This design was run with modified .lib files in place of the original ASAP7 PDK's. Gate delays, capacitances and power were changed (see the excerpt below), so these are not the results of the original ASAP7. The PDK's .lef, .gds and wire RC files are unchanged.

`src/rtl/vga_pkg.sv`:
```
// Shared VGA timing types and helpers for the timing generator and receiver.
// Latency: n/a (types and constant functions only).
// Backpressure: n/a.
package vga_pkg;

  // Receiver lock state.
  typedef enum logic [1:0] {
    SEARCH  = 2'd0,
    MEASURE = 2'd1,
    LOCKED  = 2'd2
  } vga_state_e;

  // Total clocks per line (or lines per frame) from the four timing segments.
  function automatic int vga_total(input int pulse, input int back, input int active,
                                   input int front);
    return pulse + back + active + front;
  endfunction

  // Offset of the first active pixel (or line) from the sync pulse start.
  function automatic int vga_active_start(input int pulse, input int back);
    return pulse + back;
  endfunction

endpackage

```
`src/rtl/vga_sync_edge.sv`:
```
// Input register plus rise/fall detector for one sync line.
// Latency: one register on sig_i; rise_o/fall_o are decoded from the registered copy.
// Backpressure: none; samples every clock.
module vga_sync_edge (
  input  logic clk_i,
  input  logic reset_i,
  input  logic sig_i,
  output logic rise_o,
  output logic fall_o
);

  logic sig_q;
  logic sig_d;
  logic prev_q;
  logic prev_d;

  // Next values: fresh pin sample, and one clock of history of the registered copy.
  always_comb begin
    sig_d  = sig_i;
    prev_d = sig_q;
  end

  // Sample and history registers, cleared asynchronously.
  always_ff @(posedge clk_i or posedge reset_i) begin
    if (reset_i) begin
      sig_q  <= 1'b0;
      prev_q <= 1'b0;
    end else begin
      sig_q  <= sig_d;
      prev_q <= prev_d;
    end
  end

  assign rise_o = sig_q & ~prev_q;
  assign fall_o = ~sig_q & prev_q;

endmodule

```
`src/rtl/vga_sync_receiver.sv`:
```
// VGA timing receiver: recovers pixel coordinates, checks timing, raises lock.
// Latency: 2 clocks from pins to x/y/rgb/pix_v; frame/err/locked follow the registered edges.
// Backpressure: none; the source is free-running and sampled every clock.
module vga_sync_receiver
  import vga_pkg::*;
#(
  parameter int width_p              = 800,
  parameter int height_p             = 600,
  parameter int h_sync_pulse_p       = 72,
  parameter int h_sync_back_porch_p  = 128,
  parameter int h_sync_front_porch_p = 24,
  parameter int v_sync_pulse_p       = 2,
  parameter int v_sync_back_porch_p  = 22,
  parameter int v_sync_front_porch_p = 1,
  parameter int bit_depth_p          = 8,
  parameter int lock_frames_p        = 2
) (
  input  logic                          clk_i,
  input  logic                          reset_i,
  input  logic                          hs_i,
  input  logic                          vs_i,
  input  logic [bit_depth_p-1:0]        r_i,
  input  logic [bit_depth_p-1:0]        g_i,
  input  logic [bit_depth_p-1:0]        b_i,
  output logic [$clog2(width_p)-1:0]    x_o,
  output logic [$clog2(height_p)-1:0]   y_o,
  output logic                          pix_v_o,
  output logic [bit_depth_p-1:0]        r_o,
  output logic [bit_depth_p-1:0]        g_o,
  output logic [bit_depth_p-1:0]        b_o,
  output logic                          frame_o,
  output logic                          locked_o,
  output logic                          err_o
);

  localparam int ROW     = vga_total(h_sync_pulse_p, h_sync_back_porch_p, width_p,
                                     h_sync_front_porch_p);
  localparam int COL     = vga_total(v_sync_pulse_p, v_sync_back_porch_p, height_p,
                                     v_sync_front_porch_p);
  localparam int H_START = vga_active_start(h_sync_pulse_p, h_sync_back_porch_p);
  localparam int V_START = vga_active_start(v_sync_pulse_p, v_sync_back_porch_p);

  // Counters need one code above the last legal value so saturation is visible.
  localparam int HW = $clog2(ROW + 1);
  localparam int VW = $clog2(COL + 1);
  localparam int XW = $clog2(width_p);
  localparam int YW = $clog2(height_p);
  localparam int CW = $clog2(lock_frames_p + 1);
  localparam int BW = bit_depth_p;

  localparam logic [HW-1:0] ROW_C       = HW'(ROW);
  localparam logic [HW-1:0] ROW_M1_C    = HW'(ROW - 1);
  localparam logic [HW-1:0] HPULSE_M1_C = HW'(h_sync_pulse_p - 1);
  localparam logic [HW-1:0] H_START_C   = HW'(H_START);
  localparam logic [HW-1:0] H_END_C     = HW'(H_START + width_p);
  localparam logic [VW-1:0] COL_C       = VW'(COL);
  localparam logic [VW-1:0] COL_M1_C    = VW'(COL - 1);
  localparam logic [VW-1:0] VPULSE_C    = VW'(v_sync_pulse_p);
  localparam logic [VW-1:0] V_START_C   = VW'(V_START);
  localparam logic [VW-1:0] V_END_C     = VW'(V_START + height_p);
  localparam logic [CW-1:0] LOCK_C      = CW'(lock_frames_p);

  // Registered sync edges.
  logic hs_rise;
  logic hs_fall;
  logic vs_rise;
  logic vs_fall;

  // Input register for colour, aligned with the registered sync copies.
  logic [BW-1:0] r_in_q, r_in_d;
  logic [BW-1:0] g_in_q, g_in_d;
  logic [BW-1:0] b_in_q, b_in_d;

  // Position counters: h_cnt_q/v_cnt_q describe the sample now leaving the input register.
  logic [HW-1:0] h_cnt_q, h_cnt_d;
  logic [VW-1:0] v_cnt_q, v_cnt_d;

  // Lock state machine.
  vga_state_e    state_q, state_d;
  logic [CW-1:0] clean_q, clean_d;
  logic          checking;
  logic          viol_raw;
  logic          viol;

  // Output stage.
  logic          h_act;
  logic          v_act;
  logic [XW-1:0] x_q, x_d;
  logic [YW-1:0] y_q, y_d;
  logic          pix_v_q, pix_v_d;
  logic [BW-1:0] r_out_q, r_out_d;
  logic [BW-1:0] g_out_q, g_out_d;
  logic [BW-1:0] b_out_q, b_out_d;
  logic          frame_q, frame_d;
  logic          locked_q, locked_d;
  logic          err_q, err_d;

  vga_sync_edge u_hs_edge (
    .clk_i   (clk_i),
    .reset_i (reset_i),
    .sig_i   (hs_i),
    .rise_o  (hs_rise),
    .fall_o  (hs_fall)
  );

  vga_sync_edge u_vs_edge (
    .clk_i   (clk_i),
    .reset_i (reset_i),
    .sig_i   (vs_i),
    .rise_o  (vs_rise),
    .fall_o  (vs_fall)
  );

  // Colour input register and horizontal/vertical position counters with saturation.
  always_comb begin
    r_in_d = r_i;
    g_in_d = g_i;
    b_in_d = b_i;

    h_cnt_d = h_cnt_q;
    if (hs_rise) begin
      h_cnt_d = '0;
    end else if (h_cnt_q != ROW_C) begin
      h_cnt_d = h_cnt_q + HW'(1);
    end

    v_cnt_d = v_cnt_q;
    if (vs_rise) begin
      v_cnt_d = '0;
    end else if (hs_rise && (v_cnt_q != COL_C)) begin
      v_cnt_d = v_cnt_q + VW'(1);
    end
  end

  // Timing checks; only meaningful once a frame start has been seen.
  always_comb begin
    checking = (state_q == MEASURE) || (state_q == LOCKED);
    viol_raw = 1'b0;
    // A line must close exactly one clock after count ROW-1.
    if (hs_rise && (h_cnt_q != ROW_M1_C)) viol_raw = 1'b1;
    // The hs pulse must last exactly h_sync_pulse_p clocks.
    if (hs_fall && (h_cnt_q != HPULSE_M1_C)) viol_raw = 1'b1;
    // Frame starts must line up with a line start and close a full frame.
    if (vs_rise && !hs_rise) viol_raw = 1'b1;
    if (vs_rise && (v_cnt_q != COL_M1_C)) viol_raw = 1'b1;
    // The vs pulse must end at the start of line v_sync_pulse_p.
    if (vs_fall && !(hs_rise && (v_cnt_d == VPULSE_C))) viol_raw = 1'b1;
    // Any attempt to count past the end of a line or frame.
    if ((h_cnt_q == ROW_C) && !hs_rise) viol_raw = 1'b1;
    if ((v_cnt_q == COL_C) && hs_rise && !vs_rise) viol_raw = 1'b1;
    viol = checking && viol_raw;
  end

  // Lock FSM next state; a violation outranks a lock-completing frame edge.
  always_comb begin
    state_d = state_q;
    clean_d = clean_q;
    err_d   = 1'b0;
    unique case (state_q)
      SEARCH: begin
        if (vs_rise) begin
          state_d = MEASURE;
          clean_d = '0;
        end
      end
      MEASURE: begin
        if (viol) begin
          err_d   = 1'b1;
          state_d = SEARCH;
          clean_d = '0;
        end else if (vs_rise) begin
          clean_d = clean_q + CW'(1);
          if (clean_d == LOCK_C) state_d = LOCKED;
        end
      end
      LOCKED: begin
        if (viol) begin
          err_d   = 1'b1;
          state_d = SEARCH;
          clean_d = '0;
        end
      end
      default: begin
        state_d = SEARCH;
        clean_d = '0;
      end
    endcase
  end

  // FSM state register.
  always_ff @(posedge clk_i or posedge reset_i) begin
    if (reset_i) begin
      state_q <= SEARCH;
      clean_q <= '0;
    end else begin
      state_q <= state_d;
      clean_q <= clean_d;
    end
  end

  // Output stage: active-region decode, coordinate capture, colour and status pulses.
  always_comb begin
    h_act   = (h_cnt_d >= H_START_C) && (h_cnt_d < H_END_C);
    v_act   = (v_cnt_d >= V_START_C) && (v_cnt_d < V_END_C);
    // Only pixels seen while already locked and clean are reported.
    pix_v_d = h_act && v_act && (state_q == LOCKED) && !viol;
    x_d     = x_q;
    y_d     = y_q;
    if (pix_v_d) begin
      x_d = XW'(h_cnt_d - H_START_C);
      y_d = YW'(v_cnt_d - V_START_C);
    end
    r_out_d  = r_in_q;
    g_out_d  = g_in_q;
    b_out_d  = b_in_q;
    frame_d  = vs_rise;
    locked_d = (state_q == LOCKED);
  end

  // Datapath and output registers, all cleared asynchronously.
  always_ff @(posedge clk_i or posedge reset_i) begin
    if (reset_i) begin
      r_in_q   <= '0;
      g_in_q   <= '0;
      b_in_q   <= '0;
      h_cnt_q  <= '0;
      v_cnt_q  <= '0;
      x_q      <= '0;
      y_q      <= '0;
      pix_v_q  <= 1'b0;
      r_out_q  <= '0;
      g_out_q  <= '0;
      b_out_q  <= '0;
      frame_q  <= 1'b0;
      locked_q <= 1'b0;
      err_q    <= 1'b0;
    end else begin
      r_in_q   <= r_in_d;
      g_in_q   <= g_in_d;
      b_in_q   <= b_in_d;
      h_cnt_q  <= h_cnt_d;
      v_cnt_q  <= v_cnt_d;
      x_q      <= x_d;
      y_q      <= y_d;
      pix_v_q  <= pix_v_d;
      r_out_q  <= r_out_d;
      g_out_q  <= g_out_d;
      b_out_q  <= b_out_d;
      frame_q  <= frame_d;
      locked_q <= locked_d;
      err_q    <= err_d;
    end
  end

  assign x_o      = x_q;
  assign y_o      = y_q;
  assign pix_v_o  = pix_v_q;
  assign r_o      = r_out_q;
  assign g_o      = g_out_q;
  assign b_o      = b_out_q;
  assign frame_o  = frame_q;
  assign locked_o = locked_q;
  assign err_o    = err_q;

endmodule

```
`config.mk`:
```
export PLATFORM = asap7
export DESIGN_NAME = vga_sync_receiver
export DESIGN_NICKNAME = d
export VERILOG_FILES = /design/src/rtl/vga_pkg.sv /design/src/rtl/vga_sync_edge.sv /design/src/rtl/vga_sync_receiver.sv
export SDC_FILE = /design/constraint.sdc
export NUM_CORES = 1
export LEC_CHECK = 0
export ABC_CLOCK_PERIOD_IN_PS = 650
export BC_NLDM_LIB_FILES = /design/modified/asap7sc7p5t_AO_RVT_FF_nldm_211120.lib /design/modified/asap7sc7p5t_INVBUF_RVT_FF_nldm_220122.lib /design/modified/asap7sc7p5t_OA_RVT_FF_nldm_211120.lib /design/modified/asap7sc7p5t_SIMPLE_RVT_FF_nldm_211120.lib /design/modified/asap7sc7p5t_SEQ_RVT_FF_nldm_220123.lib
export BUFFER_PORTS_ARGS = -buffer_cell BUFx2_ASAP7_75t_R
export CAP_MARGIN = 20
export CORE_UTILIZATION = 62
export CORNER = BC
export DETAILED_ROUTE_END_ITERATION = 16
export GPL_TIMING_DRIVEN = 1
export PLACE_DENSITY_LB_ADDON = 0.1
export SLEW_MARGIN = 20
export SYNTH_ARGS = -nofsm -noshare
export SYNTH_HDL_FRONTEND = slang
export SYNTH_SLANG_ARGS = --single-unit
```
`constraint.sdc`:
```
# times in ps, capacitances in fF
create_clock -name clk_i -period 650 [get_ports clk_i]
set_clock_uncertainty 5 [all_clocks]
set_input_delay 130 -clock clk_i [delete_from_list [all_inputs] [get_ports clk_i]]
set_output_delay 130 -clock clk_i [all_outputs]
set_load 1 [all_outputs]
```
`asap7_excerpts/config.mk`:
```
# From asap7/config.mk (excerpt)
# A value set with ?= is a default, which the design's own settings replace.
export DONT_USE_CELLS          = *x1p*_ASAP7* *xp*_ASAP7*
export DONT_USE_CELLS          += SDF* ICG*
export MIN_ROUTING_LAYER       ?= M2
export MIN_CLK_ROUTING_LAYER   ?= M4
export MAX_ROUTING_LAYER       ?= M7
```
`asap7_excerpts/tech.lef`:
```
# From asap7/lef/asap7_tech_1x_201209.lef (excerpt)
LAYER M2
  TYPE ROUTING ;
  DIRECTION HORIZONTAL ;
  WIDTH 0.018 ;
  PITCH 0.045 0.036 ;
END M2
LAYER M3
  TYPE ROUTING ;
  DIRECTION VERTICAL ;
  PITCH 0.036 ;
  WIDTH 0.018 ;
END M3
LAYER M4
  TYPE ROUTING ;
  DIRECTION HORIZONTAL ;
  PITCH 0.048 ;
  WIDTH 0.024 ;
END M4
LAYER M5
  TYPE ROUTING ;
  DIRECTION VERTICAL ;
  PITCH 0.048 ;
  WIDTH 0.024 ;
END M5
LAYER M6
  TYPE ROUTING ;
  DIRECTION HORIZONTAL ;
  PITCH 0.064 ;
  WIDTH 0.032 ;
END M6
LAYER M7
  TYPE ROUTING ;
  DIRECTION VERTICAL ;
  PITCH 0.064 ;
  WIDTH 0.032 ;
  TYPE ROUTING ;
  DIRECTION VERTICAL ;
END M7
# From asap7/lef/asap7sc7p5t_28_R_1x_220121a.lef (excerpt)
SITE asap7sc7p5t
  CLASS CORE ;
  SIZE 0.054 BY 0.270 ;
END asap7sc7p5t
```
`asap7_excerpts/setRC.tcl`:
```
# From asap7/setRC.tcl (excerpt)
# kohm/um and fF/um, for estimates until the routed wires are extracted.
set_layer_rc -layer M2 -resistance 4.62311E-02 -capacitance 1.84542E-01
set_layer_rc -layer M3 -resistance 3.63251E-02 -capacitance 1.53955E-01
set_layer_rc -layer M4 -resistance 2.03083E-02 -capacitance 1.89434E-01
set_layer_rc -layer M5 -resistance 1.93005E-02 -capacitance 1.71593E-01
set_layer_rc -layer M6 -resistance 1.18619E-02 -capacitance 1.76146E-01
set_layer_rc -layer M7 -resistance 1.25311E-02 -capacitance 1.47030E-01
set_wire_rc -signal -resistance 3.23151E-02 -capacitance 1.73323E-01
set_wire_rc -clock -resistance 5.13971E-02 -capacitance 1.44549E-01
```
`asap7_excerpts/modified/cells.lib`:
```
/* modified .lib: these are not the original PDK's values */
/* An excerpt, not the whole library; the values are the modified ones that the flow read. It holds,
   for a selection of cell families, the type with the most total area after synthesis of run 1. It
   also covers part of the worst setup path after layout of run 1. Delay tables are given for some
   arcs of that path, cut to the rows and columns near its slews and loads. Further tables are
   examples, with their first few index points only. All files have the units and conditions of the
   first. Other cells, attributes and tables are omitted. */
/* /design/modified/asap7sc7p5t_AO_RVT_FF_nldm_211120.lib (modified) */
library (asap7sc7p5t_AO_RVT_FF_nldm_211120) {
  delay_model : table_lookup;
  capacitive_load_unit (1,ff);
  leakage_power_unit : "1pW";
  time_unit : "1ps";
  voltage_unit : "1V";
  nom_voltage : 0.77;
  lu_table_template (delay_template_7x7_x1) {
    variable_1 : input_net_transition;
    variable_2 : total_output_net_capacitance;
  }
  cell (AO21x1_ASAP7_75t_R) {
    area : 0.08748;
    leakage_power () {
      value : 61.5113;
    }
    pin (Y) {
      direction : output;
      function : "(A1 * A2) + (B)";
      max_capacitance : 46.08;
      timing () {
        related_pin : "A1";
        timing_sense : positive_unate;
        timing_type : combinational;
        cell_rise (delay_template_7x7_x1) {
          index_1 ("5, 10");
          index_2 ("0.72, 1.44, 2.88");
          values ( \
            "10.8288, 12.8265, 16.4047", \
            "11.5999, 13.6008, 17.1743" \
          );
        }
      }
    }
    pin (A1) {
      direction : input;
      capacitance : 0.719209;
    }
    pin (A2) {
      direction : input;
      capacitance : 0.735641;
    }
    pin (B) {
      direction : input;
      capacitance : 0.735977;
    }
  }
}
/* /design/modified/asap7sc7p5t_INVBUF_RVT_FF_nldm_220122.lib (modified) */
library (asap7sc7p5t_INVBUF_RVT_FF_nldm_211120) {
  lu_table_template (delay_template_7x7_x1) {
    variable_1 : input_net_transition;
    variable_2 : total_output_net_capacitance;
  }
  power_lut_template (power_template_7x7_x1) {
    variable_1 : input_transition_time;
    variable_2 : total_output_net_capacitance;
  }
  cell (BUFx6f_ASAP7_75t_R) {
    area : 0.1458;
    leakage_power () {
      value : 106.981;
    }
    pin (Y) {
      direction : output;
      function : "A";
      max_capacitance : 184.32;
      timing () {
        related_pin : "A";
        timing_sense : positive_unate;
        timing_type : combinational;
        cell_rise (delay_template_7x7_x1) {
          index_1 ("5, 10");
          index_2 ("2.88, 5.76");
          values ( \
            "14.4217, 16.613", \
            "16.4542, 18.6344" \
          );
        }
      }
    }
    pin (A) {
      direction : input;
      capacitance : 1.50647;
    }
  }
  cell (INVx1_ASAP7_75t_R) {
    area : 0.04374;
    leakage_power () {
      value : 26.093;
    }
    pin (Y) {
      direction : output;
      function : "!A";
      max_capacitance : 46.08;
      timing () {
        related_pin : "A";
        timing_sense : negative_unate;
        timing_type : combinational;
        cell_rise (delay_template_7x7_x1) {
          index_1 ("5, 10");
          index_2 ("0.72, 1.44");
          values ( \
            "4.42733, 6.11076", \
            "5.68724, 7.54427" \
          );
        }
      }
      internal_power () {
        related_pin : "A";
        rise_power (power_template_7x7_x1) {
          index_1 ("5, 10, 20");
          index_2 ("0.72, 1.44");
          values ( \
            "0.0905461, 0.0932541", \
            "0.0871804, 0.0888102", \
            "0.088356, 0.0889929" \
          );
        }
      }
    }
    pin (A) {
      direction : input;
      capacitance : 0.574321;
    }
  }
}
/* /design/modified/asap7sc7p5t_OA_RVT_FF_nldm_211120.lib (modified) */
library (asap7sc7p5t_OA_RVT_FF_nldm_211120) {
  lu_table_template (delay_template_7x7_x1) {
    variable_1 : input_net_transition;
    variable_2 : total_output_net_capacitance;
  }
  cell (OA21x2_ASAP7_75t_R) {
    area : 0.10206;
    leakage_power () {
      value : 71.0358;
    }
    pin (Y) {
      direction : output;
      function : "(A1 * B) + (A2 * B)";
      max_capacitance : 92.16;
      timing () {
        related_pin : "A2";
        timing_sense : positive_unate;
        timing_type : combinational;
        cell_fall (delay_template_7x7_x1) {
          index_1 ("5, 10, 20, 40, 80");
          index_2 ("1.44, 2.88, 5.76, 11.52, 23.04");
          values ( \
            "18.2421, 20.9259, 25.3794, 33.1995, 47.913", \
            "19.7509, 22.3797, 26.8291, 34.653, 49.386", \
            "22.9908, 25.6323, 30.0716, 37.868, 52.576", \
            "28.0566, 30.8081, 35.3549, 43.2752, 57.9885", \
            "35.3692, 38.2573, 42.8707, 50.8442, 65.7246" \
          );
        }
      }
    }
    pin (A1) {
      direction : input;
      capacitance : 0.618357;
    }
    pin (A2) {
      direction : input;
      capacitance : 0.64849;
    }
    pin (B) {
      direction : input;
      capacitance : 0.636321;
    }
  }
}
/* /design/modified/asap7sc7p5t_SIMPLE_RVT_FF_nldm_211120.lib (modified) */
library (asap7sc7p5t_SIMPLE_RVT_FF_nldm_250407) {
  lu_table_template (delay_template_7x7) {
    variable_1 : input_net_transition;
    variable_2 : total_output_net_capacitance;
  }
  power_lut_template (power_template_7x7) {
    variable_1 : input_transition_time;
    variable_2 : total_output_net_capacitance;
  }
  cell (AND3x1_ASAP7_75t_R) {
    area : 0.08748;
    cell_leakage_power : 27.0826;
    leakage_power () {
      value : 27.0826;
    }
    pin (Y) {
      direction : output;
      function : "(A * B * C)";
      max_capacitance : 46.08;
      internal_power () {
        related_pin : "C";
        rise_power (power_template_7x7) {
          index_1 ("5, 10");
          index_2 ("0.72, 1.44, 2.88");
          values ( \
            "0.354882, 0.36452, 0.376149", \
            "0.344418, 0.353952, 0.365617" \
          );
        }
      }
    }
    pin (A) {
      direction : input;
      capacitance : 0.679455;
    }
    pin (B) {
      direction : input;
      capacitance : 0.636945;
    }
    pin (C) {
      direction : input;
      capacitance : 0.671234;
    }
  }
  cell (AND5x1_ASAP7_75t_R) {
    area : 0.11664;
    pin (Y) {
      direction : output;
      function : "(A * B * C * D * E)";
      max_capacitance : 368.64;
      timing () {
        related_pin : "C";
        timing_sense : positive_unate;
        timing_type : combinational;
        cell_fall (delay_template_7x7) {
          index_1 ("5, 10, 20");
          index_2 ("5.76, 11.52, 23.04");
          values ( \
            "21.042, 31.3512, 51.8868", \
            "22.3632, 32.6783, 53.2186", \
            "24.9083, 35.2339, 55.7669" \
          );
        }
      }
    }
    pin (A) {
      direction : input;
      capacitance : 0.588412;
    }
    pin (B) {
      direction : input;
      capacitance : 0.541881;
    }
    pin (C) {
      direction : input;
      capacitance : 0.540411;
    }
    pin (D) {
      direction : input;
      capacitance : 0.540076;
    }
    pin (E) {
      direction : input;
      capacitance : 0.582821;
    }
  }
  cell (NAND2x1_ASAP7_75t_R) {
    area : 0.08748;
    cell_leakage_power : 62.7996;
    leakage_power () {
      value : 62.7996;
    }
    pin (Y) {
      direction : output;
      function : "(!A) + (!B)";
      max_capacitance : 46.08;
    }
    pin (A) {
      direction : input;
      capacitance : 1.04661;
    }
    pin (B) {
      direction : input;
      capacitance : 1.04813;
    }
  }
  cell (NAND2x2_ASAP7_75t_R) {
    area : 0.1458;
    pin (Y) {
      direction : output;
      function : "(!A) + (!B)";
      max_capacitance : 92.16;
      timing () {
        related_pin : "A";
        timing_sense : negative_unate;
        timing_type : combinational;
        cell_rise (delay_template_7x7) {
          index_1 ("40, 80, 160");
          index_2 ("11.52, 23.04, 46.08");
          values ( \
            "34.1873, 49.8576, 81.0328", \
            "45.8349, 64.1667, 95.4217", \
            "62.45, 86.6881, 123.915" \
          );
        }
      }
    }
    pin (A) {
      direction : input;
      capacitance : 2.03612;
    }
    pin (B) {
      direction : input;
      capacitance : 2.15511;
    }
  }
  cell (NOR2x1_ASAP7_75t_R) {
    area : 0.08748;
    cell_leakage_power : 21.1015;
    leakage_power () {
      value : 21.1015;
    }
    pin (Y) {
      direction : output;
      function : "(!A * !B)";
      max_capacitance : 46.08;
      timing () {
        related_pin : "A";
        timing_sense : negative_unate;
        timing_type : combinational;
        cell_rise (delay_template_7x7) {
          index_1 ("5, 10");
          index_2 ("0.72, 1.44");
          values ( \
            "8.71783, 11.145", \
            "10.2837, 12.7884" \
          );
        }
      }
    }
    pin (A) {
      direction : input;
      capacitance : 1.05676;
    }
    pin (B) {
      direction : input;
      capacitance : 1.07106;
    }
  }
  cell (OR3x1_ASAP7_75t_R) {
    area : 0.08748;
    cell_leakage_power : 42.956;
    leakage_power () {
      value : 42.956;
    }
    pin (Y) {
      direction : output;
      function : "(A) + (B) + (C)";
      max_capacitance : 46.08;
    }
    pin (A) {
      direction : input;
      capacitance : 0.522956;
    }
    pin (B) {
      direction : input;
      capacitance : 0.49055;
    }
    pin (C) {
      direction : input;
      capacitance : 0.517014;
    }
  }
  cell (OR4x1_ASAP7_75t_R) {
    area : 0.10206;
    pin (Y) {
      direction : output;
      function : "(A) + (B) + (C) + (D)";
      max_capacitance : 46.08;
      timing () {
        related_pin : "D";
        timing_sense : positive_unate;
        timing_type : combinational;
        cell_fall (delay_template_7x7) {
          index_1 ("5, 10, 20");
          index_2 ("5.76, 11.52");
          values ( \
            "38.5266, 51.7974", \
            "39.2665, 52.5368", \
            "40.6761, 53.9612" \
          );
        }
      }
    }
    pin (A) {
      direction : input;
      capacitance : 0.525544;
    }
    pin (B) {
      direction : input;
      capacitance : 0.490916;
    }
    pin (C) {
      direction : input;
      capacitance : 0.489867;
    }
    pin (D) {
      direction : input;
      capacitance : 0.504354;
    }
  }
  cell (TIEHIx1_ASAP7_75t_R) {
    area : 0.04374;
    cell_leakage_power : 0.354587;
    leakage_power () {
      value : 0.354587;
    }
    pin (H) {
      direction : output;
      function : "1";
    }
  }
  cell (XNOR2x2_ASAP7_75t_R) {
    area : 0.16038;
    cell_leakage_power : 131.21;
    leakage_power () {
      value : 131.21;
    }
    pin (Y) {
      direction : output;
      function : "(A * B) + (!A * !B)";
      max_capacitance : 92.16;
      timing () {
        related_pin : "A";
        timing_sense : non_unate;
        timing_type : combinational;
        cell_rise (delay_template_7x7) {
          index_1 ("5, 10, 20");
          index_2 ("1.44, 2.88");
          values ( \
            "28.6147, 31.7437", \
            "30.2092, 33.3456", \
            "32.9998, 36.1323" \
          );
        }
      }
    }
    pin (A) {
      direction : input;
      capacitance : 0.984838;
    }
    pin (B) {
      direction : input;
      capacitance : 0.923049;
    }
  }
}
/* /design/modified/asap7sc7p5t_SEQ_RVT_FF_nldm_220123.lib (modified) */
library (asap7sc7p5t_SEQ_RVT_FF_nldm_220123) {
  lu_table_template (delay_template_7x7) {
    variable_1 : input_net_transition;
    variable_2 : total_output_net_capacitance;
  }
  power_lut_template (passive_power_template_7x1) {
    variable_1 : input_transition_time;
  }
  cell (DFFASRHQNx1_ASAP7_75t_R) {
    area : 0.37908;
    leakage_power () {
      value : 163.977;
    }
    pin (QN) {
      direction : output;
      function : "IQN";
      max_capacitance : 46.08;
      timing () {
        related_pin : "CLK";
        timing_sense : non_unate;
        timing_type : rising_edge;
        cell_fall (delay_template_7x7) {
          index_1 ("40, 80");
          index_2 ("2.88, 5.76, 11.52");
          values ( \
            "44.1894, 51.9003, 64.3339", \
            "48.5988, 56.3062, 68.7531" \
          );
        }
      }
    }
    pin (CLK) {
      direction : input;
      capacitance : 0.407553;
      internal_power () {
        when : "(!D * !RESETN * !SETN * !QN)";
        rise_power (passive_power_template_7x1) {
          index_1 ("5, 10");
          values ( \
            "0.304395, 0.299991" \
          );
        }
      }
    }
    pin (D) {
      direction : input;
      capacitance : 0.504977;
    }
    pin (RESETN) {
      direction : input;
      capacitance : 0.650356;
    }
    pin (SETN) {
      direction : input;
      capacitance : 0.943213;
    }
    ff (IQN,IQNN) {
      clear : "!SETN";
      clocked_on : "CLK";
      next_state : "!D";
      preset : "!RESETN";
    }
  }
}
```
The following results are with the modified .lib, not the original.
Use of the excerpt's cells after synthesis of run 1
Instances and area
  DFFASRHQNx1: count 101, total area 38.287 um^2
  INVx1: count 95, total area 4.155 um^2
  AND3x1: count 30, total area 2.624 um^2
  AO21x1: count 22, total area 1.925 um^2
  NAND2x1: count 16, total area 1.400 um^2
  XNOR2x2: count 8, total area 1.283 um^2
  OR3x1: count 13, total area 1.137 um^2
  OA21x2: count 11, total area 1.123 um^2
  BUFx6f: count 7, total area 1.021 um^2
  OR4x1: count 7, total area 0.714 um^2
  NOR2x1: count 7, total area 0.612 um^2
  AND5x1: count 4, total area 0.467 um^2
  NAND2x2: count 1, total area 0.146 um^2
  TIEHIx1: count 1, total area 0.044 um^2
  other types (25): count 86, total area 9.550 um^2
  total: count 409, total area 64.487 um^2

Cell delays on the worst setup path of the routed design of run 1
Extracted parasitics: loads include the wires, and delays are computed at the effective capacitance, not at the whole load.
Launch
  path type: reg2reg
  launch clock arrival: 66.4 ps
Arc by arc
  DFFASRHQNx1: pins CLK->QN, edge in and out rise->fall, input wire delay 0.0 ps, input slew 41.0 ps, fanout 7, output load 5.67 fF, arc delay 51.6 ps, output arrival 118.0 ps
  OR3x1: pins A->Y, edge in and out fall->fall, input wire delay 0.2 ps, input slew 33.0 ps, fanout 1, output load 0.67 fF, arc delay 23.3 ps, output arrival 141.5 ps
  OR4x1: pins D->Y, edge in and out fall->fall, input wire delay 0.1 ps, input slew 8.1 ps, fanout 9, output load 8.45 fF, arc delay 44.6 ps, output arrival 186.1 ps
  OA21x2: pins A2->Y, edge in and out fall->fall, input wire delay 0.8 ps, input slew 47.4 ps, fanout 1, output load 0.71 fF, arc delay 28.0 ps, output arrival 214.9 ps
  OR3x2: pins C->Y, edge in and out fall->fall, input wire delay 0.1 ps, input slew 8.1 ps, fanout 3, output load 3.98 fF, arc delay 27.8 ps, output arrival 242.8 ps
  AND5x1: pins C->Y, edge in and out fall->fall, input wire delay 0.2 ps, input slew 16.5 ps, fanout 2, output load 2.05 fF, arc delay 17.3 ps, output arrival 260.3 ps
  OA21x2: pins A2->Y, edge in and out fall->fall, input wire delay 0.2 ps, input slew 10.4 ps, fanout 26, output load 22.18 fF, arc delay 45.7 ps, output arrival 306.2 ps
  NAND2x2: pins A->Y, edge in and out fall->rise, input wire delay 5.3 ps, input slew 71.0 ps, fanout 21, output load 21.24 fF, arc delay 57.1 ps, output arrival 368.7 ps
  OA21x2: pins A1->Y, edge in and out rise->rise, input wire delay 1.3 ps, input slew 84.2 ps, fanout 1, output load 0.57 fF, arc delay 30.8 ps, output arrival 400.7 ps
At the end point
  data arrival time: 400.8 ps
  data required time: 698.8 ps
  setup slack: 298.0 ps

The following results are with the modified .lib, not the original.
==> results by stage, run 1 <==
Power and ir drop:
- The power density over the cells is 4110 nW/um^2.
- IR analysis of the VDD net gives a maximum drop of 1.75 mV.
- The total power is between 0.3 and 0.4 mW.
- Summed over all cells, the static leakage comes to around 23 nW.

Logic synthesis:
- The average cell area after synthesis is around 0.16 sq um.
- The proportion of netlist area held by the largest area contributor is between 50% and 60%.
- The cell area that synthesis handed to floorplanning was about 64 sq um.
- The number of synthesized register bits is 101.
- The most used standard cell by instance count after synthesis is DFFASRHQNx1_ASAP7_75t_R.
- The largest total area in the synthesized netlist belongs to DFFASRHQNx1_ASAP7_75t_R.
- Ranked by instance count, the synthesized netlist is headed by 101 x DFFASRHQNx1_ASAP7_75t_R, 95 x INVx1_ASAP7_75t_R, 30 x AND3x1_ASAP7_75t_R, 22 x AO21x1_ASAP7_75t_R, 16 x NAND2x1_ASAP7_75t_R.
- The number of standard cells after synthesis is 409.
- The sequential share of the synthesized area is about three fifths.
- Yosys attributes the largest share of cell area to DFFASRHQNx1_ASAP7_75t_R 59%, INVx1_ASAP7_75t_R 6.4%, AND3x1_ASAP7_75t_R 4.1%.
- In the synthesized netlist the async set-or-reset flop fraction comes to between 90% and 100%.
- The count of yosys warnings during synthesis is 1.
- Synthesis instantiated 39 different standard cells from the library.
- The commonest register cell after synthesis is DFFASRHQNx1_ASAP7_75t_R.

Clock tree:
- Clock tree synthesis found a total of around 100 sinks.
- The latest clock arrival within the worst-skew pair is roughly 67 ps.
- Clock tree synthesis inserted a total of 9 buffers.
- Clock tree synthesis selected as its root buffer the cell BUFx2_ASAP7_75t_R.
- Once the clock tree was built, the setup fixing pass inserted 0 buffers.
- The count of cells resized by post-cts repair is 0.
- After clock tree synthesis, the clock-pin slew on the worst setup and hold paths is about 45 ps.
- TritonCTS built the clock tree.
- CTS built an H-tree with a depth of 3.
- No sink is reached through more buffers than the 2 on the longest clock path.
- For this design, the CTS-stage hold fixing added 0 buffers.

Timing:
- The number of hold-slack violations in the final timing report came to 0.
- Setup repair after global routing left no endpoint under its margin.
- The max-slew violation count is 0.
- The worst pin sits at a relative slew slack of between 60% and 70%.
- The time the final worst path needs with I/O delays and setup is 352 ps.
- After routing, the total negative slack on setup checks comes to 0 ps.
- The pin slew with the least headroom to its limit is 101 ps.
- Setup violations remaining at the end of the flow were counted as 0.
- The highest clock rate is approximately 2.8 GHz.
- The final critical path takes up between 50% and 60% of the cycle.

Worst setup path:
- The class of the most critical setup path is flip-flop to flip-flop.
- The critical path goes through OR3x1 -> OR4x1 -> OA21x2 -> OR3x2 -> AND5x1 -> OA21x2 -> NAND2x2 -> OA21x2.
- The buffering stage count on the worst path with inverters included is 0.
- For the worst setup path, the data arrival time is roughly 400 ps.
- The largest fanout on the critical path is 26.
- The largest individual stage delay along the critical path comes from the cell NAND2x2_ASAP7_75t_R.
- The peak per-stage delay on the critical path is roughly 57 ps.
- The required time at the worst-slack endpoint is 699 ps.
- The nature of the critical path startpoint is a flip-flop.
- The worst setup path is captured at a flip-flop.
- The kind of cell with the highest combined delay along the critical path is simple AND/OR/NAND/NOR gates.
- Counting stages on the worst path, the most repeated cell is OA21x2_ASAP7_75t_R.

Die:
- The die width is approximately 12 um.
- The overall die height is ~12 um.
- The area inside the core boundary is roughly 100 sq um.
- Once the floorplan was initialized, standard cells occupied around 64% of the core.
- After floorplanning, the core was divided into 37 placement rows.
- The total die area is around 150 sq um.
- In this run the count of I/O pins placed on the die edge is between 70 and 80.

Drt:
- In the routed design, unresolved DRC markers number 0.
- In this run the remaining antenna-violating nets after routing total 0.
- Dividing the detail-routed wire length by the instance count gives 1.61 um.
- Using the TritonRoute via totals, the vias-per-cell ratio works out to 6.18.
- The first-pass detailed-route iteration total is 3.
- The routed via count is 4087.
- The initial detailed-routing violation count is around 110.
- For this block, the routed nets add up to roughly 1100 um of wire.

Global route:
- After global routing the overflow that remains totals 0.
- The number of global-route vias before repair was slightly below 4000.
- Across every metal layer, demand over resource in global routing totals 9.13%.
- Entering global routing, the biggest net connects 44 pins.
- The global-route wire length before repair is between 1500 and 2000 um.

Place:
- The port buffer count is between 70 and 80.
- Detailed placement finished with a half-perimeter wire length of between 800 and 900 um.
- The congestion estimate from routability-driven global placement came to between 0.5 and 0.6.

Run:
- The count of maximum capacitance violations is 0.

Cells and area:
- The net count of the finished layout is just over 600.
- Of the cells placed in the final design, the portion with a size suffix greater than 1 is approximately a quarter.
- The area growth from synthesis to layout is 20.0%.
- The diode insertion count for antenna repair is 0.

Status:
- The flow ran to the end, and the final reports show no timing, DRC or antenna violations.

Hold path:
- The class of the worst hold path is flip-flop to flip-flop.
-- metal layers --
layer / part of all wire, % / wire, um / GRT usage (%) / vias to the layer above
M7: 0 / 0 / 0 / -
M6: 0 / 0 / 0 / 0
M5: 4.1 / 43 / 3.21 / 0
M4: 12 / 130 / 2.19 / 46
M3: 50 / 527 / 18.7 / 275
M2: 34 / 360 / 20.9 / 2219
M1: - / - / - / 1547
-- area by class of cell --
cell class,instances,area (sq um)
clock buffer,11,0.889
clock inverter,5,0.991
fill,491,24.0
inverter,99,4.43
multi-input combinational,193,20.1
sequential,101,38.3
tap,74,2.16
tie,101,4.42
timing repair buffer,77,6.11
-- worst reg2reg max path, delay by kind of cell, from the launching register on --
family,cells,stage delay (ps)
flip-flops,1,52
AO/OA/AOI/OAI,3,107
AND/OR/NAND/NOR,5,176
-- registers in the layout (all words and copies together) (netlist names), 2 cells and up --
register  flops
b_o           8
h_cnt_q      11
clean_q       2
g_in_q        8
y_o          10
x_o          10
r_o           8
g_o           8
v_cnt_q      10
state_q       2
r_in_q        8
b_in_q        8
-- power by group --
group	switching, mW	leakage, nW	total, mW	internal (mW)
combinational	0.0310	13.1	0.0538	0.0228
clock	0.0736	0.600	0.0949	0.0212
sequential	0.0109	9.60	0.169	0.158
-- cell usage in the layout (no fill, tap or decap), types with 9 or more instances in the layout --
cell type and count:
AND4x1_ASAP7_75t_R 10, DFFASRHQNx1_ASAP7_75t_R 101, OA21x2_ASAP7_75t_R 11, AND3x1_ASAP7_75t_R 30, INVx1_ASAP7_75t_R 94, OR3x1_ASAP7_75t_R 13
TIEHIx1_ASAP7_75t_R 101, BUFx2_ASAP7_75t_R 84, AOI21x1_ASAP7_75t_R 9, AO21x1_ASAP7_75t_R 22, NAND2x1_ASAP7_75t_R 16
-- kinds of logic (layout without fill, tap and decap cells) --
| logic type | after synthesis | after routing | synth area share (%) |
|---|---|---|---|
| XOR/XNOR | 13 | 13 | 3.23 |
| buffers and inverters | 114 | 192 | 9.36 |
| other | 1 | 101 | 0.0678 |
| flip-flops | 101 | 101 | 59.4 |
| AO/OA/AOI/OAI | 66 | 66 | 11.1 |
| AND/OR/NAND/NOR | 114 | 114 | 16.9 |
-- per-stage QoR --
stage,util (%),instance area [sq um],hold slack [ps],worst slack [ps],std cells
floorplan,-,68.9,18.9,365,509
global placement,73.8,74.9,18.9,317,643
detailed placement,74.5,75.5,19.1,312,645
CTS,76.3,77.4,15.2,304,661
global route,76.3,77.4,15.5,290,661
finish,76.3,77.4,12.0,298,661
-- final timing paths --
path,from,end,slack (ps),depth (start not counted)
worst max-delay path,v_cnt_q[2]$_DFF_PP0_,x_o[7]$_DFFE_PP0P_,298,8
worst min-delay path,b_in_q[4]$_DFF_PP0_,b_o[4]$_DFF_PP0_,12,1
worst max register to register,v_cnt_q[2]$_DFF_PP0_,x_o[7]$_DFFE_PP0P_,298,8
worst min register to register,b_in_q[4]$_DFF_PP0_,b_o[4]$_DFF_PP0_,12,1
max in group asynchronous,reset_i,u_hs_edge.prev_d$_DFF_PP0_,505,3
min in group asynchronous,reset_i,b_o[4]$_DFF_PP0_,67,2
Power figures use the tool's default switching activity.
==> run 2, diff against run 1 <==
--- a/config.mk
+++ b/config.mk
@@ -5,11 +5,12 @@
 export SDC_FILE = /design/constraint.sdc
 export NUM_CORES = 1
 export LEC_CHECK = 0
-export ABC_CLOCK_PERIOD_IN_PS = 650
+export ABC_AREA = 1
+export ABC_CLOCK_PERIOD_IN_PS = 330
 export BC_NLDM_LIB_FILES = /design/modified/asap7sc7p5t_AO_RVT_FF_nldm_211120.lib /design/modified/asap7sc7p5t_INVBUF_RVT_FF_nldm_220122.lib /design/modified/asap7sc7p5t_OA_RVT_FF_nldm_211120.lib /design/modified/asap7sc7p5t_SIMPLE_RVT_FF_nldm_211120.lib /design/modified/asap7sc7p5t_SEQ_RVT_FF_nldm_220123.lib
 export BUFFER_PORTS_ARGS = -buffer_cell BUFx2_ASAP7_75t_R
 export CAP_MARGIN = 20
-export CORE_UTILIZATION = 62
+export CORE_UTILIZATION = 58
 export CORNER = BC
 export DETAILED_ROUTE_END_ITERATION = 16
 export GPL_TIMING_DRIVEN = 1
==> constraint.sdc (replaced) <==
# times in ps, capacitances in fF
create_clock -name clk_i -period 330 [get_ports clk_i]
set_clock_uncertainty 5 [all_clocks]
set_input_delay 66 -clock clk_i [delete_from_list [all_inputs] [get_ports clk_i]]
set_output_delay 66 -clock clk_i [all_outputs]
set_load 1 [all_outputs]
The following results are with the modified .lib, not the original.
==> results by stage, run 2 <==
Drt:
- The count of nets left with antenna violations after detail routing is 0 (unchanged).
- The number of DRC violations after detailed routing is 0 (unchanged).
- The detailed-route vias per instance is 5.66 (was 6.18).
- The mean routed wirelength per cell is 1.45 um (was 1.61 um).
- The routed via count is 4179 (was 4087).
- The first-pass detailed-route iteration total was 4 (was 3).
- The final wirelength is 1070 um (was 1060 um).
- The initial detailed-routing violation count is 89 (was 114).

Worst setup path:
- The required time at the worst-slack endpoint is 379 ps (was 699 ps).
- The class of the most critical setup path is flip-flop to flip-flop (unchanged).
- The critical register-to-register path startpoint is u_hs_edge.prev_d$_DFF_PP0_ (was v_cnt_q[2]$_DFF_PP0_).
- The origin of the worst setup path is u_hs_edge.prev_d$_DFF_PP0_ (was v_cnt_q[2]$_DFF_PP0_).
- The largest fanout on the critical path came to 21 (was 26).
- The data arrival time of the critical path was 367 ps (was 401 ps).
- The capturing element type of the critical path is a flip-flop (unchanged).
- The nature of the critical path startpoint is a flip-flop (unchanged).

Clock tree:
- The worst-case clock buffer depth came to 2 (unchanged).
- The CTS sink count was 101 (unchanged).
- The count of cells resized by post-cts repair is 0 (unchanged).
- The H-tree depth is 3 (unchanged).
- The clock tree root driver cell is BUFx4_ASAP7_75t_R (was BUFx2_ASAP7_75t_R).
- The clock-pin slew of the registers on the worst-case setup and hold paths is 27 ps (was 45 ps).
- The TritonCTS clock tree is built (unchanged).
- The number of buffers inserted during clock tree synthesis is 9 (unchanged).
- The latest clock arrival within the worst-skew pair came to 65 ps (was 67 ps).

Timing:
- The max-slew violation count is 0 (unchanged).
- The total negative setup slack is 0 ps (unchanged).
- The number of hold-slack violations in the final timing report was 0 (unchanged).
- The worst max-slew margin expressed relative to the limit is 67.6% (was 68.4%).
- The time the final worst path needs with I/O delays and setup came to 319 ps (was 352 ps).
- Unrepaired setup endpoints after global routing: false (unchanged).
- The final clock period utilization by the worst path is 96.6% (was 54.2%).
- The final-report setup violation count is 0 (unchanged).
- The pin slew with the least headroom to its limit is 104 ps (was 101 ps).
- The highest clock rate is 3.14 GHz (was 2.84 GHz).

Place:
- The half-perimeter wire length after placement was 793 um (was 835 um).
- The placed cell area is 80.0 sq um (was 75.5 sq um).
- The final weighted congestion in routability-driven placement is 0.551 (was 0.554).
- The port buffer count is 75 (unchanged).

Die:
- The area inside the core boundary came to 117 sq um (was 101 sq um).
- The count of standard-cell rows was 40 (was 37).
- The overall die height is 12.9 um (was 12.2 um).
- The effective utilization at floorplan is 58.7% (was 63.6%).
- The I/O pin count is 76 (unchanged).
- The total die area is 166 sq um (was 149 sq um).
- The die width is 12.9 um (was 12.2 um).

Logic synthesis:
- The compound-gate portion of the synthesized area is 9.17% (was 11.1%).
- The adder-cell share of the synthesized area came to 0% (unchanged).
- Largest cells by area after synthesis: DFFASRHQNx1_ASAP7_75t_R 56%, NAND2x2_ASAP7_75t_R 8.7%, INVx1_ASAP7_75t_R 7.6% (was DFFASRHQNx1_ASAP7_75t_R 59%, INVx1_ASAP7_75t_R 6.4%, AND3x1_ASAP7_75t_R 4.1%).
- The average cell area after synthesis is 0.154 sq um (was 0.158 sq um).
- The number of standard cells after synthesis came to 448 (was 409).
- The proportion of netlist area held by the largest area contributor is 55.6% (was 59.4%).
- The proportion of register bits with asynchronous set or reset after synthesis is 100% (unchanged).
- Most common library cells after synthesis: 120 x INVx1_ASAP7_75t_R, 101 x DFFASRHQNx1_ASAP7_75t_R, 41 x NAND2x2_ASAP7_75t_R, 30 x AO21x1_ASAP7_75t_R, 24 x AND3x1_ASAP7_75t_R (was 101 x DFFASRHQNx1_ASAP7_75t_R, 95 x INVx1_ASAP7_75t_R, 30 x AND3x1_ASAP7_75t_R, 22 x AO21x1_ASAP7_75t_R, 16 x NAND2x1_ASAP7_75t_R).
- The count of yosys warnings during synthesis is 1 (unchanged).
- The largest family of logic cells by synthesized area is simple AND/OR/NAND/NOR gates (unchanged).
- The commonest register cell after synthesis is DFFASRHQNx1_ASAP7_75t_R (unchanged).
- The most used standard cell by instance count after synthesis is INVx1_ASAP7_75t_R (was DFFASRHQNx1_ASAP7_75t_R).
- The xor and xnor area share after synthesis is 2.33% (was 3.23%).
- The number of synthesized register bits came to 101 (unchanged).
- The distinct cell type count after synthesis was 30 (was 39).
- The simple logic cell fraction of the synthesized area is 22.7% (was 16.9%).
- The post-synthesis cell type with the largest combined area is DFFASRHQNx1_ASAP7_75t_R (unchanged).
- The synthesized cell area was 68.8 sq um (was 64.5 sq um).
- The sequential share of the synthesized area came to 55.6% (was 59.4%).

Cells and area:
- The ratio of cells with drive above 1 in the final layout was 32.5% (was 25.7%).
- The largest register by flop count is h_cnt_q (unchanged).
- The flip-flop count of the largest register, all copies and words added is 11 (unchanged).
- The area growth from synthesis to layout was 22.3% (was 20.0%).
- Most used cells in the layout excluding fill and tap cells: 119 x INVx1_ASAP7_75t_R, 101 x DFFASRHQNx1_ASAP7_75t_R, 101 x TIEHIx1_ASAP7_75t_R, 101 x BUFx2_ASAP7_75t_R, 41 x NAND2x2_ASAP7_75t_R (was 101 x DFFASRHQNx1_ASAP7_75t_R, 101 x TIEHIx1_ASAP7_75t_R, 94 x INVx1_ASAP7_75t_R).
- The area of all placed cells without fillers was 84.2 sq um (was 77.4 sq um).
- The diode insertion count for antenna repair is 0 (unchanged).
- The net count of the finished layout is 681 (was 610).
- The most common cell after layout, fill and taps aside is INVx1_ASAP7_75t_R.

Run:
- The count of maximum capacitance violations is 0 (unchanged).

Global route:
- The number of global-route vias before repair is 3991 (was 3951).
- The overall routing resource usage was 8.29% (was 9.13%).
- The global-route wire length before repair is 1800 um (was 1770 um).
- The sum of overflow across all layers after global routing is 0 (unchanged).
- The largest net degree at the start of global routing is 41 (was 44).

Power and ir drop:
- The relative contribution of the clock network to total power is 34.6% (was 29.9%).
- The internal power contribution is 0.437 mW (was 0.202 mW).
- The worst supply voltage drop on vdd is 4.91 mV (was 1.75 mV).
- The power density over the cells was 7940 nW/um^2 (was 4110 nW/um^2).
- The leakage component of the power is 27.8 nW (was 23.3 nW).
- The switching power came to 0.231 mW (was 0.116 mW).
- The part of the total power dissipated in combinational logic is 16.8% (was 16.9%).
- The sequential share of power is 48.6% (was 53.2%).
- The proportion of total power due to net switching is 34.5% (was 36.4%).

Status:
- Status: finished clean (unchanged).

Hold path:
- The class of the worst hold path is primary input to asynchronous set/reset pin (was flip-flop to flip-flop).
## run 2: timing repair
item / in CTS / in global routing
hold buffers: 26 / 0
endpoints found under the hold margin: 26 / 0
setup buffers: 0 / 0
setup endpoints to repair: 0 / 0
## run 2: area by class of cell
cell class	count	area [sq um]
flip-flops and latches	101	38.3
fillers	591	33.1
multi-input cells	211	23.6
repair buffers	104	7.68
inverters	125	5.57
tie cells	101	4.42
well taps	80	2.33
clock buffers	12	1.68
clock inverters	4	0.627
## run 2: worst paths after layout
path	end	slack (ps)	cells past startpoint
setup reg to reg	x_o[3]$_DFFE_PP0P_	11	15
setup / recovery	x_o[3]$_DFFE_PP0P_	11	15
max in group asynchronous	h_cnt_q[5]$_DFF_PP0_	216	3
hold / removal	b_o[1]$_DFF_PP0_	13	2
hold reg to reg	r_o[2]$_DFF_PP0_	16	1
min in group clk_i	b_in_q[7]$_DFF_PP0_	13	2
## run 2: stage by stage
step / hold slack, ps / utilization, % / total power, mW / std cells / setup WS, ps
3_3_place_gp: 18.9 / 68.2 / 0.439 / 696 / 25.0
6_report: 12.5 / 71.8 / 0.668 / 738 / 11.1
3_5_place_dp: 19.1 / 68.2 / 0.441 / 696 / 22.7
4_1_cts: 12.0 / 71.8 / 0.671 / 738 / 19.2
2_1_floorplan: 18.9 / - / 0.421 / 548 / 48.5
5_1_grt: 8.40 / 71.8 / 0.693 / 738 / 2.51
## run 2: per-layer routing
metal  vias to the layer above  global-route usage, %  wire [um]
M6                           0                      0          0
M3                         212                   16.7        534
M5                           0                   2.63         39
M1                        1635                      -          -
M2                        2290                   18.4        385
M7                           -                      0          0
M4                          42                   3.25        111
## run 2: worst max-delay path, cell delays in order, from the launching register on
cell                     delay, ps
DFFASRHQNx1_ASAP7_75t_R         35
INVx2_ASAP7_75t_R                7
AND2x2_ASAP7_75t_R              24
AND4x2_ASAP7_75t_R              38
NAND2x2_ASAP7_75t_R             12
AOI21x1_ASAP7_75t_R             14
AND2x4_ASAP7_75t_R              14
NOR2x2_ASAP7_75t_R              12
NAND2x2_ASAP7_75t_R             12
INVx3_ASAP7_75t_R                7
NAND2x2_ASAP7_75t_R             10
AO21x1_ASAP7_75t_R              15
AND3x4_ASAP7_75t_R              26
AND2x4_ASAP7_75t_R              31
NAND2x2_ASAP7_75t_R             13
NAND2x2_ASAP7_75t_R              9
## run 2: logic make-up after synthesis
group / count (synthesis)
XOR/XNOR: 10
other: 1
buffers and inverters: 135
AO/OA/AOI/OAI: 62
flip-flops: 101
AND/OR/NAND/NOR: 139
## run 2: power by group through the flow
stage / logic (mW) / clock network (mW) / registers, mW
after floorplan: 0.0879 / 0 / 0.333
after global placement: 0.106 / 0 / 0.333
after detailed placement: 0.107 / 0 / 0.333
after CTS: 0.113 / 0.234 / 0.325
after global routing: 0.120 / 0.248 / 0.326
final: 0.112 / 0.231 / 0.325
==> run 3, diff against run 2 <==
--- a/config.mk
+++ b/config.mk
@@ -10,7 +10,9 @@
 export BC_NLDM_LIB_FILES = /design/modified/asap7sc7p5t_AO_RVT_FF_nldm_211120.lib /design/modified/asap7sc7p5t_INVBUF_RVT_FF_nldm_220122.lib /design/modified/asap7sc7p5t_OA_RVT_FF_nldm_211120.lib /design/modified/asap7sc7p5t_SIMPLE_RVT_FF_nldm_211120.lib /design/modified/asap7sc7p5t_SEQ_RVT_FF_nldm_220123.lib
 export BUFFER_PORTS_ARGS = -buffer_cell BUFx2_ASAP7_75t_R
 export CAP_MARGIN = 20
-export CORE_UTILIZATION = 58
+export CELL_PAD_IN_SITES_DETAIL_PLACEMENT = 1
+export CELL_PAD_IN_SITES_GLOBAL_PLACEMENT = 1
+export CORE_UTILIZATION = 47
 export CORNER = BC
 export DETAILED_ROUTE_END_ITERATION = 16
 export GPL_TIMING_DRIVEN = 1
The following results are with the modified .lib, not the original.
==> results by stage, run 3 (same netlist as run 2, synthesis figures left out) <==
Place:
- The port buffer count came to 75 (unchanged).
- The total placed cells including tap cells was 704 (was 696).
- The half-perimeter wire length after placement is 892 um (was 793 um).
- The final weighted congestion in routability-driven placement came to 0.535 (was 0.551).
- The worst slack at placement was 22.4 ps (was 22.7 ps).

Cells and area:
- The net count of the finished layout is 681 (unchanged).
- The largest register by flop count is h_cnt_q (unchanged).
- The area of all sequential standard cells is 38.3 sq um (unchanged).
- The area growth from synthesis to layout is 22.9% (was 22.3%).
- The area of the multi-input gates came to 23.6 sq um (unchanged).
- The final-layout fill cell count is 1049 (was 591).
- The ratio of cells with drive above 1 in the final layout came to 32.5% (unchanged).
- The flip-flop count of the largest register, all copies and words added is 11 (unchanged).
- The diode insertion count for antenna repair is 0 (unchanged).
- The most common cell after layout, fill and taps aside is INVx1_ASAP7_75t_R (unchanged).
- Most used cells in the layout excluding fill and tap cells: 119 x INVx1_ASAP7_75t_R, 101 x DFFASRHQNx1_ASAP7_75t_R, 101 x TIEHIx1_ASAP7_75t_R, 101 x BUFx2_ASAP7_75t_R, 41 x NAND2x2_ASAP7_75t_R (unchanged).
- The final standard cell count with taps included and fillers excluded is 746 (was 738).

Clock tree:
- The number of buffers inserted during clock tree synthesis was 9 (unchanged).
- The clock tree root driver cell is BUFx4_ASAP7_75t_R (unchanged).
- The clock-pin slew of the registers on the worst-case setup and hold paths is 26 ps (was 27 ps).
- The CTS sink count is 101 (unchanged).
- The number of post-CTS setup repair buffers is 0 (unchanged).
- The count of cells resized by post-cts repair is 0 (unchanged).
- The H-tree depth came to 3 (unchanged).
- The TritonCTS clock tree is built (unchanged).
- The total of hold buffers inserted after clock tree synthesis came to 26 (unchanged).
- The worst-case clock buffer depth is 2 (unchanged).
- The latest clock arrival within the worst-skew pair is 65 ps (about the same).

Timing:
- The pin slew with the least headroom to its limit was 86.8 ps (was 104 ps).
- The max-slew violation count is 0 (unchanged).
- The number of hold-slack violations in the final timing report is 0 (unchanged).
- The time the final worst path needs with I/O delays and setup was 317 ps (was 319 ps).
- The total negative setup slack was 0 ps (unchanged).
- The final-report setup violation count is 0 (unchanged).
- The worst max-slew margin expressed relative to the limit came to 72.9% (was 67.6%).
- The highest clock rate was 3.15 GHz (was 3.14 GHz).
- The worst hold margin is 9.80 ps (was 12.5 ps).
- Unrepaired setup endpoints after global routing: false (unchanged).
- The final clock period utilization by the worst path is 96.2% (was 96.6%).
- The setup slack after layout is 12.7 ps (was 11.1 ps).

Power and ir drop:
- The sequential share of power was 49.5% (was 48.6%).
- The switching power is 0.237 mW (was 0.231 mW).
- The proportion of total power due to net switching came to 36.2% (was 34.5%).
- The part of the total power dissipated in combinational logic is 17.3% (was 16.8%).
- The relative contribution of the clock network to total power is 33.3% (was 34.6%).
- The total power was 0.656 mW (was 0.668 mW).
- The worst supply voltage drop on vdd came to 2.37 mV (was 4.91 mV).
- The power density over the cells is 7750 nW/um^2 (was 7940 nW/um^2).
- The leakage component of the power is 27.8 nW (about the same).
- The internal power contribution is 0.418 mW (was 0.437 mW).

Die:
- The overall die height is 14.1 um (was 12.9 um).
- The area inside the core boundary is 143 sq um (was 117 sq um).
- The die width is 14.1 um (was 12.9 um).
- The total die area is 199 sq um (was 166 sq um).
- The count of standard-cell rows is 44 (was 40).
- The I/O pin count is 76 (unchanged).
- The effective utilization at floorplan is 48.1% (was 58.7%).

Drt:
- The initial detailed-routing violation count is 59 (was 89).
- The number of DRC violations after detailed routing is 0 (unchanged).
- The final wirelength is 1170 um (was 1070 um).
- The routed via count was 4141 (was 4179).
- The first-pass detailed-route iteration total is 3 (was 4).
- The count of nets left with antenna violations after detail routing was 0 (unchanged).
- The detailed-route vias per instance is 5.55 (was 5.66).
- The mean routed wirelength per cell is 1.57 um (was 1.45 um).

Worst setup path:
- The capturing element type of the critical path was a flip-flop (unchanged).
- The data arrival time of the critical path is 367 ps (about the same).
- The required time at the worst-slack endpoint was 379 ps (about the same).
- The class of the most critical setup path is flip-flop to flip-flop (unchanged).
- The largest fanout on the critical path was 21 (unchanged).
- The nature of the critical path startpoint is a flip-flop (unchanged).

Global route:
- The overall routing resource usage is 7.74% (was 8.29%).
- The largest net degree at the start of global routing is 49 (was 41).
- The global-route wire length before repair was 1980 um (was 1800 um).
- The number of global-route vias before repair is 4156 (was 3991).
- The sum of overflow across all layers after global routing is 0 (unchanged).

Status:
- Status: finished clean (unchanged).

Hold path:
- The class of the worst hold path is primary input to asynchronous set/reset pin (unchanged).

Run:
- The count of maximum capacitance violations came to 0 (unchanged).
==> run 3: cell count changes in the layout (fill, tap and decap cells not counted) <==
cell,change
CKINVDCx5p33_ASAP7_75t_R,+1
CKINVDCx6p67_ASAP7_75t_R,+1
INVx5_ASAP7_75t_R,-2
INVx4_ASAP7_75t_R,+2
BUFx16f_ASAP7_75t_R,-1
BUFx5_ASAP7_75t_R,-1
==> run 3: critical path: stages (launching register included) <==
cell and delay, ps:
DFFASRHQNx1_ASAP7_75t_R 36, INVx2_ASAP7_75t_R 7, AND2x2_ASAP7_75t_R 23, AND4x2_ASAP7_75t_R 38, NAND2x2_ASAP7_75t_R 12, AOI21x1_ASAP7_75t_R 13, AND2x4_ASAP7_75t_R 14, NOR2x2_ASAP7_75t_R 11
NAND2x2_ASAP7_75t_R 12, INVx3_ASAP7_75t_R 7, NAND2x2_ASAP7_75t_R 10, AO21x1_ASAP7_75t_R 15, AND3x4_ASAP7_75t_R 25, AND2x4_ASAP7_75t_R 31, NAND2x2_ASAP7_75t_R 13, NAND2x2_ASAP7_75t_R 9
==> run 3: metal layers <==
layer	track usage, %	vias up	routed length (um)	share of wire [%]
M7	0	-	0	0
M6	0	0	0	0
M5	2.64	0	39	3.3
M4	2.37	40	96	8.2
M3	15.4	176	577	49
M2	17.6	2290	458	39
M1	-	1635	-	-
==> run 3: per-stage QoR <==
step	utilization (%)	area, sq um
final	59.1	84.6
after global routing	59.1	84.6
after CTS	59.1	84.6
after detailed placement	56.1	80.2
after global placement	56.1	80.2
after floorplan	-	73.2
==> run 3: area by class of cell <==
class                           count  area share (%)
Clock buffer                       10            1.46
Clock inverter                      6            1.50
Inverter                          125            6.58
Multi-Input combinational cell    211            27.9
Sequential cell                   101            45.3
Tap cell                           88            3.03
Tie cell                          101            5.22
Timing Repair Buffer              104            9.08
==> run 3: power by group through the flow <==
stage,combinational [mW],sequential (mW),clock (mW)
2_1_floorplan,0.0879,0.333,0
3_3_place_gp,0.107,0.333,0
3_5_place_dp,0.108,0.334,0
4_1_cts,0.114,0.325,0.226
5_1_grt,0.122,0.326,0.237
6_report,0.113,0.324,0.218
==> run 3: final timing paths <==
path,from,cells after the start,slack (ps),to
max in group asynchronous,reset_i,3,233,v_cnt_q[6]$_DFF_PP0_
max,u_hs_edge.prev_d$_DFF_PP0_,15,13,x_o[2]$_DFFE_PP0P_
min reg2reg,b_in_q[7]$_DFF_PP0_,1,17,b_o[7]$_DFF_PP0_
min,reset_i,2,10,r_in_q[4]$_DFF_PP0_
max reg2reg,u_hs_edge.prev_d$_DFF_PP0_,15,13,x_o[2]$_DFFE_PP0P_
min in group clk_i,g_i[7],2,13,g_in_q[7]$_DFF_PP0_
